### config.mk
export PLATFORM = ihp-sg13g2
export DESIGN_NAME = lfsr_modulator
export DESIGN_NICKNAME = d
export VERILOG_FILES = /design/src/rtl/mod_pkg.sv /design/src/rtl/zero_cross_det.sv /design/src/rtl/lfsr_modulator.sv
export SDC_FILE = /design/constraint.sdc
export NUM_CORES = 1
export LEC_CHECK = 0
export ABC_CLOCK_PERIOD_IN_PS = 1800
export BUFFER_PORTS_ARGS = -buffer_cell sg13g2_buf_2
export CAP_MARGIN = 30
export CORE_MARGIN = 25
export CORE_UTILIZATION = 54
export CTS_CLUSTER_DIAMETER = 120
export DETAILED_ROUTE_END_ITERATION = 10
export PLACE_DENSITY = 0.82
export SLEW_MARGIN = 20
export SYNTH_ARGS = -nofsm -noshare
export SYNTH_HDL_FRONTEND = slang
export SYNTH_SLANG_ARGS = --single-unit
### constraint.sdc
create_clock -name fast_clk -period 1.8 [get_ports fast_clk]
set_input_delay 0.09 -clock fast_clk [delete_from_list [all_inputs] [get_ports fast_clk]]
set_output_delay 0.09 -clock fast_clk [all_outputs]
set_load 0.03 [all_outputs]
### src/rtl/mod_pkg.sv
// Shared types and default carrier increments for the LFSR modulator.
package mod_pkg;

  typedef enum logic [1:0] {
    MOD_ASK  = 2'd0,
    MOD_FSK  = 2'd1,
    MOD_BPSK = 2'd2,
    MOD_RAW  = 2'd3
  } mod_sel_t;

  typedef enum logic [1:0] {
    IDLE    = 2'd0,
    RUN     = 2'd1,
    PENDING = 2'd2
  } state_t;

  // DDS increments at 50 MHz: 258 ~ 3 Hz, 430 ~ 5 Hz.
  localparam logic [31:0] F_CARRIER = 32'd258;
  localparam logic [31:0] F_LO      = 32'd258;
  localparam logic [31:0] F_HI      = 32'd430;

endpackage

### src/rtl/zero_cross_det.sv
// Rising zero-crossing detector: previous sample negative, current sample >= 0.
module zero_cross_det #(
  parameter int W = 12
) (
  input  logic                fast_clk,
  input  logic                reset_n,
  input  logic signed [W-1:0] sample,
  output logic                zc
);

  localparam logic signed [W-1:0] ZERO = '0;

  logic signed [W-1:0] sin_prev_q;
  logic signed [W-1:0] sin_prev_d;

  // previous sample tracks the input every cycle
  always_comb begin
    sin_prev_d = sample;
  end

  // sample history register
  always_ff @(posedge fast_clk) begin
    if (!reset_n) begin
      sin_prev_q <= '0;
    end else begin
      sin_prev_q <= sin_prev_d;
    end
  end

  assign zc = (sin_prev_q < ZERO) && (sample >= ZERO);

endmodule

### src/rtl/lfsr_modulator.sv
// LFSR-symbol modulator: applies each new LFSR bit to the DDS carrier at a
// rising zero crossing (or after a timeout) in ASK, FSK, BPSK or raw mode.
//
// state   | meaning
// --------+-------------------------------------------------------------
// IDLE    | no symbol applied since reset; output held at 0
// RUN     | symbol applied, modulating with cur_bit / active mode
// PENDING | new symbol latched, waiting for zero crossing or timeout
module lfsr_modulator #(
  parameter int          W          = 12,
  parameter logic [31:0] F_CARRIER  = mod_pkg::F_CARRIER,
  parameter logic [31:0] F_LO       = mod_pkg::F_LO,
  parameter logic [31:0] F_HI       = mod_pkg::F_HI,
  parameter int          ZC_TIMEOUT = 4096
) (
  input  logic                fast_clk,
  input  logic                reset_n,
  input  logic [4:0]          lfsr_word,
  input  logic [1:0]          mod_sel,
  input  logic signed [W-1:0] sin_in,
  output logic signed [W-1:0] mod_out,
  output logic [31:0]         phase_inc,
  output logic                cur_bit,
  output logic                busy,
  output logic [7:0]          sym_count
);

  import mod_pkg::*;

  localparam int                 CNT_W    = $clog2(ZC_TIMEOUT);
  localparam logic [CNT_W-1:0]   CNT_LAST = CNT_W'(ZC_TIMEOUT - 1);
  localparam logic signed [W-1:0] S_MAX   = {1'b0, {(W-1){1'b1}}};
  localparam logic signed [W-1:0] S_MIN   = {1'b1, {(W-1){1'b0}}};

  state_t              state_q, state_d;
  logic [4:0]          prev_word_q, prev_word_d;
  logic                pend_bit_q, pend_bit_d;
  logic                cur_bit_q, cur_bit_d;
  mod_sel_t            active_mode_q, active_mode_d;
  logic [7:0]          sym_count_q, sym_count_d;
  logic [CNT_W-1:0]    cnt_q, cnt_d;
  logic signed [W-1:0] mod_out_q, mod_out_d;
  logic [31:0]         phase_inc_q, phase_inc_d;
  logic signed [W-1:0] sat_neg;
  logic                zc;
  logic                new_word;

  zero_cross_det #(.W(W)) u_zc (
    .fast_clk (fast_clk),
    .reset_n  (reset_n),
    .sample   (sin_in),
    .zc       (zc)
  );

  assign new_word    = (lfsr_word != prev_word_q);
  assign prev_word_d = lfsr_word;

  // next-state, symbol latch/apply and timeout counter
  always_comb begin
    state_d       = state_q;
    pend_bit_d    = pend_bit_q;
    cur_bit_d     = cur_bit_q;
    active_mode_d = active_mode_q;
    sym_count_d   = sym_count_q;
    cnt_d         = cnt_q;
    case (state_q)
      IDLE, RUN: begin
        if (new_word) begin
          pend_bit_d = lfsr_word[0];
          state_d    = PENDING;
        end
      end
      PENDING: begin
        // a later word replaces the pending bit, even in the apply cycle
        if (new_word) begin
          pend_bit_d = lfsr_word[0];
        end
        if (zc || (cnt_q == CNT_LAST)) begin
          cur_bit_d     = pend_bit_d;
          active_mode_d = mod_sel_t'(mod_sel);
          sym_count_d   = sym_count_q + 8'd1;
          cnt_d         = '0;
          state_d       = RUN;
        end else begin
          cnt_d = cnt_q + 1'b1;
        end
      end
      default: begin
        state_d = IDLE;
        cnt_d   = '0;
      end
    endcase
  end

  // output datapath; uses next bit/mode so the apply-cycle sample is already modulated
  always_comb begin
    sat_neg     = (sin_in == S_MIN) ? S_MAX : -sin_in;
    mod_out_d   = '0;
    phase_inc_d = F_CARRIER;
    if (state_q != IDLE) begin
      case (active_mode_d)
        MOD_ASK:  mod_out_d = cur_bit_d ? sin_in : '0;
        MOD_FSK: begin
          mod_out_d   = sin_in;
          phase_inc_d = cur_bit_d ? F_HI : F_LO;
        end
        MOD_BPSK: mod_out_d = cur_bit_d ? sin_in : sat_neg;
        MOD_RAW:  mod_out_d = cur_bit_d ? S_MAX : S_MIN;
        default:  mod_out_d = '0;
      endcase
    end
  end

  // state and datapath registers
  always_ff @(posedge fast_clk) begin
    if (!reset_n) begin
      state_q       <= IDLE;
      prev_word_q   <= '0;
      pend_bit_q    <= 1'b0;
      cur_bit_q     <= 1'b0;
      active_mode_q <= MOD_ASK;
      sym_count_q   <= '0;
      cnt_q         <= '0;
      mod_out_q     <= '0;
      phase_inc_q   <= F_CARRIER;
    end else begin
      state_q       <= state_d;
      prev_word_q   <= prev_word_d;
      pend_bit_q    <= pend_bit_d;
      cur_bit_q     <= cur_bit_d;
      active_mode_q <= active_mode_d;
      sym_count_q   <= sym_count_d;
      cnt_q         <= cnt_d;
      mod_out_q     <= mod_out_d;
      phase_inc_q   <= phase_inc_d;
    end
  end

  assign mod_out   = mod_out_q;
  assign phase_inc = phase_inc_q;
  assign cur_bit   = cur_bit_q;
  assign busy      = (state_q == PENDING);
  assign sym_count = sym_count_q;

endmodule

==> key figures, run 1 <==
Drt
  – Vias: around 2,300
  – Metal3 WL: around 4300 um
  – Drt initial violations: around 200
  – Post-Route WL: 9443 um
  – Remaining antenna violation count after routing: 0
  – TritonRoute pass-1 iters: 4
  – Wirelength per Cell: about 22 um
  – Metal4 wire len: between 300 and 400 um
  – Residual DRC: 0
  – Number of vias per cell: 5.425
  – Metal2 WL: ~4800 um

Clock network
  – Worst-Skew Late Latency: 0.23 ns
  – Max clock buf depth: 2
  – Post CTS Setup Buffer Count: 0
  – Clk sink count: 45
  – Inserted Clock Buffers: 9
  – Cts hold-fix bufs: 0
  – CTS tree: done
  – Worst-path clk slew: 0.05 ns
  – Clock root cell: buf_4
  – H-tree depth: 3
  – # resized after CTS: 0

Place
  – Placed wire-length estimate: 7601 um
  – Buffers added on ports: between 40 and 50
  – Gp weighted congestion: around 0.54
  – Placed Cells incl. Taps: 408

Timing
  – Final hold slack: approximately 0.020 ns
  – Final Setup Violations: 0
  – Slew margin rel.: 0.8640
  – Fmax: 0.6078 GHz
  – Period utilization: 0.9141
  – Clk_skew: roughly 0.006 ns
  – Final Max Slew Viols: 0
  – Actual slew at the worst max-slew pin: 0.3411 ns
  – Total Negative Setup Slacks: 0 ns
  – RSZ-0062 raised after global routing: false
  – Final Hold Fails: 0
  – Max-fanout violation count: 0
  – Minimum clock period: approximately 1.6 ns

Final layout
  – Finished Layout Cells: 421
  – # fillers: around 440
  – N_diodes: 0
  – Share of layout cells above drive strength 1: 0.1449
  – Area Overhead vs Synth: 18.80%
  – Layout Nets: 441

Floorplan
  – Site Rows: 24
  – Die X: 144.1 um
  – Tap cells: 0
  – IO Pins: 75
  – Die Ht: approximately 140 um
  – Starting Density: 0.5626
  – Core area: roughly 0.0085 mm2
  – Overall die area: 0.02075 mm2

Global route
  – Total grt overflow: 0
  – Vias in the first global route: ~2,300
  – Largest net degree at the start of global routing: 9
  – Initial antenna violation count: 0
  – First-pass GRT wire length: approximately 15,000 um
  – Total GRT Usage: 0.06139

Synthesis
  – Cells after synthesis: between 300 and 400
  – Yosys warning count: 1
  – Top_reg_cell synth: dfrbpq_1
  – Mean Syn Cell Area: around 15 um2
  – Yosys reg bits: between 40 and 50
  – Yosys cell types: 34
  – Post-synthesis sequential area ratio: 0.4615
  – Cell Area, Synth: around 0.0048 mm2

Run status
  – Status: finished, final reports clean

Pwr
  – Worst IR drop on VDD: ~0.0041 V
  – Cell Pwr Density: about 350 mW/mm2
  – Static Leak: between 150 and 200 nW

Setup path
  – Worst EP required: around 1.9 ns
  – Critical path class: flip-flop to flip-flop
  – CP startpoint kind: flip-flop
  – Critical path peak fanout: 8
  – Worst Setup End Kind: flip-flop
  – CP arrival: ~1.7 ns

Min path
  – Worst Hold Class: primary input to flip-flop

Run
  – Maxcap violations: 0
[synthesized netlist by cell type (3+ instances only)]
cell | n | area [um2]
nor2_1 | 19 | 137.9
and4_1 | 6 | 87.09
nor3_1 | 7 | 63.50
nand2_1 | 14 | 101.6
nand2b_1 | 7 | 63.50
and3_1 | 3 | 38.10
o21ai_1 | 26 | 235.9
nor2b_1 | 20 | 181.4
mux2_1 | 3 | 54.43
a21o_1 | 9 | 114.3
a21oi_1 | 15 | 136.1
a22oi_1 | 10 | 108.5
xnor2_1 | 8 | 116.1
a221oi_1 | 8 | 116.1
inv_1 | 15 | 81.65
dfrbpq_1 | 45 | 2204
and2_1 | 27 | 244.9
nand3_1 | 8 | 72.58
nor4_1 | 3 | 32.66
buf_1 | 38 | 275.8
xor2_1 | 6 | 87.09
[power breakdown]
| group | internal (mW) | total, mW | switching, mW |
|---|---|---|---|
| logic | 0.0655 | 0.206 | 0.141 |
| clock network | 0.189 | 0.411 | 0.222 |
| registers | 1.37 | 1.38 | 0.00810 |
[critical path, stage by stage, from the launching register on]
cell,delay (ns)
dfrbpq_1,0.23
nand4_1,0.17
or4_1,0.31
a221oi_1,0.16
buf_1,0.20
nand2_2,0.14
a21o_1,0.13
a221oi_1,0.16
[placed cells by master, fill, tap and decap left out, drive strengths merged, types with 3 or more instances in the layout]
cell type / instances
nand2b: 7
nor3: 7
buf: 71
inv: 18
and3: 3
a221oi: 8
a21oi: 16
nor4: 3
nor2: 21
a22oi: 10
nand2: 16
o21ai: 26
and4: 6
tielo: 26
mux2: 4
nand3: 8
xor2: 6
tiehi: 47
a21o: 9
nor2b: 20
and2: 27
dfrbpq: 45
xnor2: 8
[final timing paths]
| path | startpoint | to | slack [ns] | cells after the start |
|---|---|---|---|---|
| worst min register to register | cnt_q[6]$_SDFFE_PN0N_ | cnt_q[6]$_SDFFE_PN0N_ | 0.36 | 2 |
| worst max register to register | cnt_q[2]$_SDFFE_PN0N_ | mod_out[6]$_SDFF_PN0_ | 0.15 | 7 |
| worst max-delay path | cnt_q[2]$_SDFFE_PN0N_ | mod_out[6]$_SDFF_PN0_ | 0.15 | 7 |
| worst min-delay path | lfsr_word[4] | prev_word_q[4]$_SDFF_PN0_ | 0.02 | 2 |
[routing by layer]
layer	vias to the layer above	GRT usage	share of wire
Metal1	1221	-	-
Metal2	1014	0.1519	0.51
Metal3	49	0.09950	0.46
Metal4	0	0	0.032
Metal5	-	0	0
[area by class of cell]
cell class | instances | area, um2 | share of cell area
Clock buffer | 9 | 130.6 | 0.02302
Clock inverter | 3 | 16.33 | 0.002877
Inverter | 15 | 81.65 | 0.01439
Multi-Input combinational cell | 213 | 2163 | 0.3811
Sequential cell | 45 | 2205 | 0.3884
Tie cell | 73 | 529.8 | 0.09335
Timing Repair Buffer | 63 | 549.8 | 0.09687
[registers in the layout, summed over array words and instances (netlist names)]
| name | count |
|---|---|
| phase_inc | 1 |
| pend_bit_q | 1 |
| mod_out | 12 |
| state_q | 2 |
| cur_bit | 1 |
| prev_word_q | 5 |
| sym_count | 8 |
| active_mode_q | 2 |
| cnt_q | 12 |
| u_zc.sin_prev_q | 1 |
[metrics by stage]
stage          setup slack, ns  utilization  power (mW)  instance area (um2)
3_3_place_gp            0.2687       0.6491       1.591                 5512
6_report                0.1547       0.6684       1.997                 5675
3_5_place_dp            0.1765       0.6491       1.596                 5512
4_1_cts                 0.1534       0.6665       2.010                 5659
2_1_floorplan           0.2390            -       1.553                 5293
5_1_grt                0.02918       0.6684       2.082                 5675
[logic make-up (layout without fill, tap and decap cells)]
kind of cell / Yosys count / after routing / share of synthesized area
AOI/OAI and AO/OA: 69 / 69 / 0.1519
xor gates and xnor gates: 14 / 14 / 0.04254
buffers and inverters: 56 / 90 / 0.08280
DFF: 45 / 45 / 0.4615
muxes: 4 / 4 / 0.01557
other: 2 / 73 / 0.003039
and+or+nand+nor: 126 / 126 / 0.2427
No activity file was read; power rests on OpenSTA's default activity.
==> inputs of run 2 (changes only) <==
Settings changed: SYNTH_HIERARCHICAL from default to 1.
==> run 2 against run 1 <==
Effect of this change:
- flip-flop and latch count unchanged
- first-iteration DRC count down 5.0%
- clock power down 1%
- sequential share of layout area down 0.32 points
- worst hold slack worse by 0.0033 ns
- critical endpoint is now mod_out[1]$_SDFF_PN0_
- largest cell class unchanged
- highest routed layer unchanged
==> key figures, run 2 <==
Synthesis
  – Yosys warning count: 4 (+3)
  – Post-synth top area share: 0.4639 (+0.002460)
  – Complex-gate fraction of the synthesized area: 0.1126 (-0.03927)
  – Mean Syn Cell Area: 15.53 um2 (+2.7%)
  – Largest area contributor in the netlist: dfrbpq_1
  – Yosys reg bits: 45 (unchanged)
  – Simple-gate share of the synthesized area: 0.2967 (+0.05399)
  – Top_reg_cell synth: dfrbpq_1
  – Main combinational cell family by area after synthesis: simple AND/OR/NAND/NOR gates
  – Top post-synthesis cells by area: dfrbpq_1 46%, buf_1 5.5%, and2_1 5.3%, o21ai_1 5.0%, nor2b_1 3.2%
  – Yosys cell types: 35 (+2.9%)
  – XOR/XNOR Fraction of Synth Area: 0.04277 (+0.0002267)
  – Cell Area, Synth: 0.004752 mm2 (-0.53%)
  – Post-synthesis mux area share: 0.007637 (-0.007936)
  – Top cells by count, synth: 45 x dfrbpq_1, 36 x buf_1, 28 x and2_1, 26 x o21ai_1, 17 x nor2b_1
  – Cells after synthesis: 306 (-3.2%)
  – Count leader, synth: dfrbpq_1
  – Post-synthesis sequential area ratio: 0.4639 (+0.002460)

Drt
  – Metal4 wire len: 268 um (-12%)
  – Metal3 WL: 4296 um (-1.2%)
  – Residual DRC: 0 (unchanged)
  – Wirelength per Cell: 21.87 um (-2.5%)
  – Number of vias per cell: 5.355 (-1.3%)
  – Vias: 2,249 (-1.5%)
  – TritonRoute pass-1 iters: 4 (unchanged)
  – Drt initial violations: 191 (-5.0%)
  – Remaining antenna violation count after routing: 0 (unchanged)
  – Post-Route WL: 9187 um (-2.7%)
  – Metal2 WL: 4621 um (-3.5%)

Final layout
  – Multi-input gate area: 0.002185 mm2 (+1.0%)
  – Commonest non-fill, non-tap cell in the layout: buf_2
  – Area Overhead vs Synth: 20.43%
  – Sequential Area: 0.002205 mm2 (unchanged)
  – Commonest cells after routing, fill and taps aside: 50 x buf_2, 47 x tiehi, 45 x dfrbpq_1
  – Share of layout cells above drive strength 1: 0.1690 (+0.02415)
  – Layout Nets: 440 (-0.23%)
  – Layout Utilization: 0.6774 (+0.009029)
  – # fillers: 440 (+0.46%)
  – Finished layout cell area: 0.005723 mm2 (+0.83%)
  – N_diodes: 0 (unchanged)

Timing
  – Clk_skew: 0.005903 ns (-0.0002076 ns)
  – RSZ-0062 raised after global routing: false
  – Period utilization: 0.9102 (-0.003878)
  – Actual slew at the worst max-slew pin: 0.2636 ns (-0.07746 ns)
  – Slew margin rel.: 0.8949 (+0.03089)
  – Final hold slack: 0.01651 ns (-0.003333 ns)
  – Final Max Slew Viols: 0 (unchanged)
  – Final Hold Fails: 0 (unchanged)
  – Minimum clock period: 1.638 ns (-0.006980 ns)
  – Total Negative Setup Slacks: 0 ns (unchanged)
  – Final Setup Violations: 0 (unchanged)
  – Max-fanout violation count: 0 (unchanged)
  – Fmax: 0.6104 GHz (+0.43%)

Floorplan
  – Core area: 0.008448 mm2 (-0.51%)
  – Tap cells: 0 (unchanged)
  – Site Rows: 24 (unchanged)
  – Die Ht: 143.8 um (-0.17%)
  – Starting Density: 0.5625 (about the same)
  – Die X: 143.8 um (-0.17%)
  – Overall die area: 0.02068 mm2 (-0.35%)
  – IO Pins: 75 (unchanged)

Pwr
  – Static Leak: 192.7 nW (-3.3%)
  – Cell Pwr Density: 345.7 mW/mm2 (-1.7%)
  – Worst IR drop on VDD: 0.003655 V (-10%)
  – Total power: 1.978 mW (-0.90%)

Clock network
  – Max clock buf depth: 2 (unchanged)
  – Clk sink count: 45 (unchanged)
  – Clock root cell: buf_4
  – Inserted Clock Buffers: 9 (unchanged)
  – Worst-path clk slew: 0.05 ns (about the same)
  – H-tree depth: 3 (unchanged)
  – Worst-Skew Late Latency: 0.23 ns (about the same)
  – CTS tree: done

Setup path
  – Worst EP required: 1.91 ns (+0.03 ns)
  – Critical path class: flip-flop to flip-flop
  – Critical path peak fanout: 8 (unchanged)
  – CP arrival: 1.75 ns (+0.03 ns)
  – CP startpoint kind: flip-flop
  – Worst Setup End Kind: flip-flop

Global route
  – Initial antenna violation count: 0 (unchanged)
  – Total GRT Usage: 0.06035 (-0.001039)
  – Vias in the first global route: 2,207 (-2.9%)
  – Total grt overflow: 0 (unchanged)
  – First-pass GRT wire length: 13,640 um (-6.7%)
  – Largest net degree at the start of global routing: 9 (unchanged)

Min path
  – Worst Hold Class: primary input to flip-flop

Run status
  – Status: finished, final reports clean

Place
  – Placed cell areas: 0.005498 mm2 (-0.26%)
  – Buffers added on ports: 46 (unchanged)
  – Placed wire-length estimate: 7392 um (-2.7%)
  – Gp weighted congestion: 0.5289 (-2.4%)

Run
  – Maxcap violations: 0 (unchanged)
[run 2: layout make-up]
type / count / share of cell area
repair buffers: 72 / 0.1100
clock buffers: 9 / 0.02283
flip-flops and latches: 45 / 0.3852
clock inverters: 3 / 0.002854
tie cells: 73 / 0.09258
multi-input cells: 213 / 0.3817
inverters: 5 / 0.004756
[run 2: worst max-delay path, cell delays in order (launching register included)]
cell	delay [ns]
dfrbpq_1	0.27
nand3b_1	0.11
or4_1	0.25
buf_1	0.11
a22oi_1	0.13
a21oi_2	0.13
buf_1	0.12
nor3_2	0.14
o21ai_1	0.08
buf_2	0.12
nand3_1	0.05
[run 2: metal layers]
metal | GRT usage | share of wire | up-vias
Metal3 | 0.09790 | 0.47 | 63
Metal2 | 0.1495 | 0.50 | 973
Metal1 | - | - | 1213
Metal4 | 0 | 0.029 | 0
Metal5 | 0 | 0 | -
[run 2: metrics by stage]
| stage | setup WS [ns] | std cells |
|---|---|---|
| floorplan | 0.2852 | 376 |
| global placement | 0.1337 | 400 |
| detailed placement | 0.04984 | 400 |
| CTS | 0.02090 | 412 |
| global route | 0.004357 | 420 |
| finish | 0.1616 | 420 |
[run 2: worst paths after layout]
| kind | from | to | slack [ns] | cells after the start |
|---|---|---|---|---|
| setup / recovery | state_q[1]$_SDFFE_PN0P_ | mod_out[1]$_SDFF_PN0_ | 0.16 | 10 |
| hold / removal | lfsr_word[3] | prev_word_q[3]$_SDFF_PN0_ | 0.02 | 2 |
| setup reg to reg | state_q[1]$_SDFFE_PN0P_ | mod_out[1]$_SDFF_PN0_ | 0.16 | 10 |
| hold reg to reg | sym_count[1]$_SDFFE_PN0P_ | sym_count[1]$_SDFFE_PN0P_ | 0.35 | 2 |
[run 2: what timing repair did]
item,CTS,global route
hold buffers,0,1
setup buffers,0,7
resized for setup,0,1
setup endpoints to repair,0,10
hold endpoints to repair,0,1
[run 2: kinds of logic after synthesis]
| group | count (synthesis) |
|---|---|
| buffers and inverters | 45 |
| AOI/OAI and AO/OA | 53 |
| DFF | 45 |
| xor gates and xnor gates | 14 |
| muxes | 2 |
| other | 3 |
| and+or+nand+nor | 144 |
[run 2: report_power, final]
part | internal (mW) | switching, mW | total, mW
registers | 1.37 | 0.00861 | 1.38
logic | 0.0639 | 0.127 | 0.191
clock network | 0.189 | 0.218 | 0.406
total | 1.62 | 0.353 | 1.98
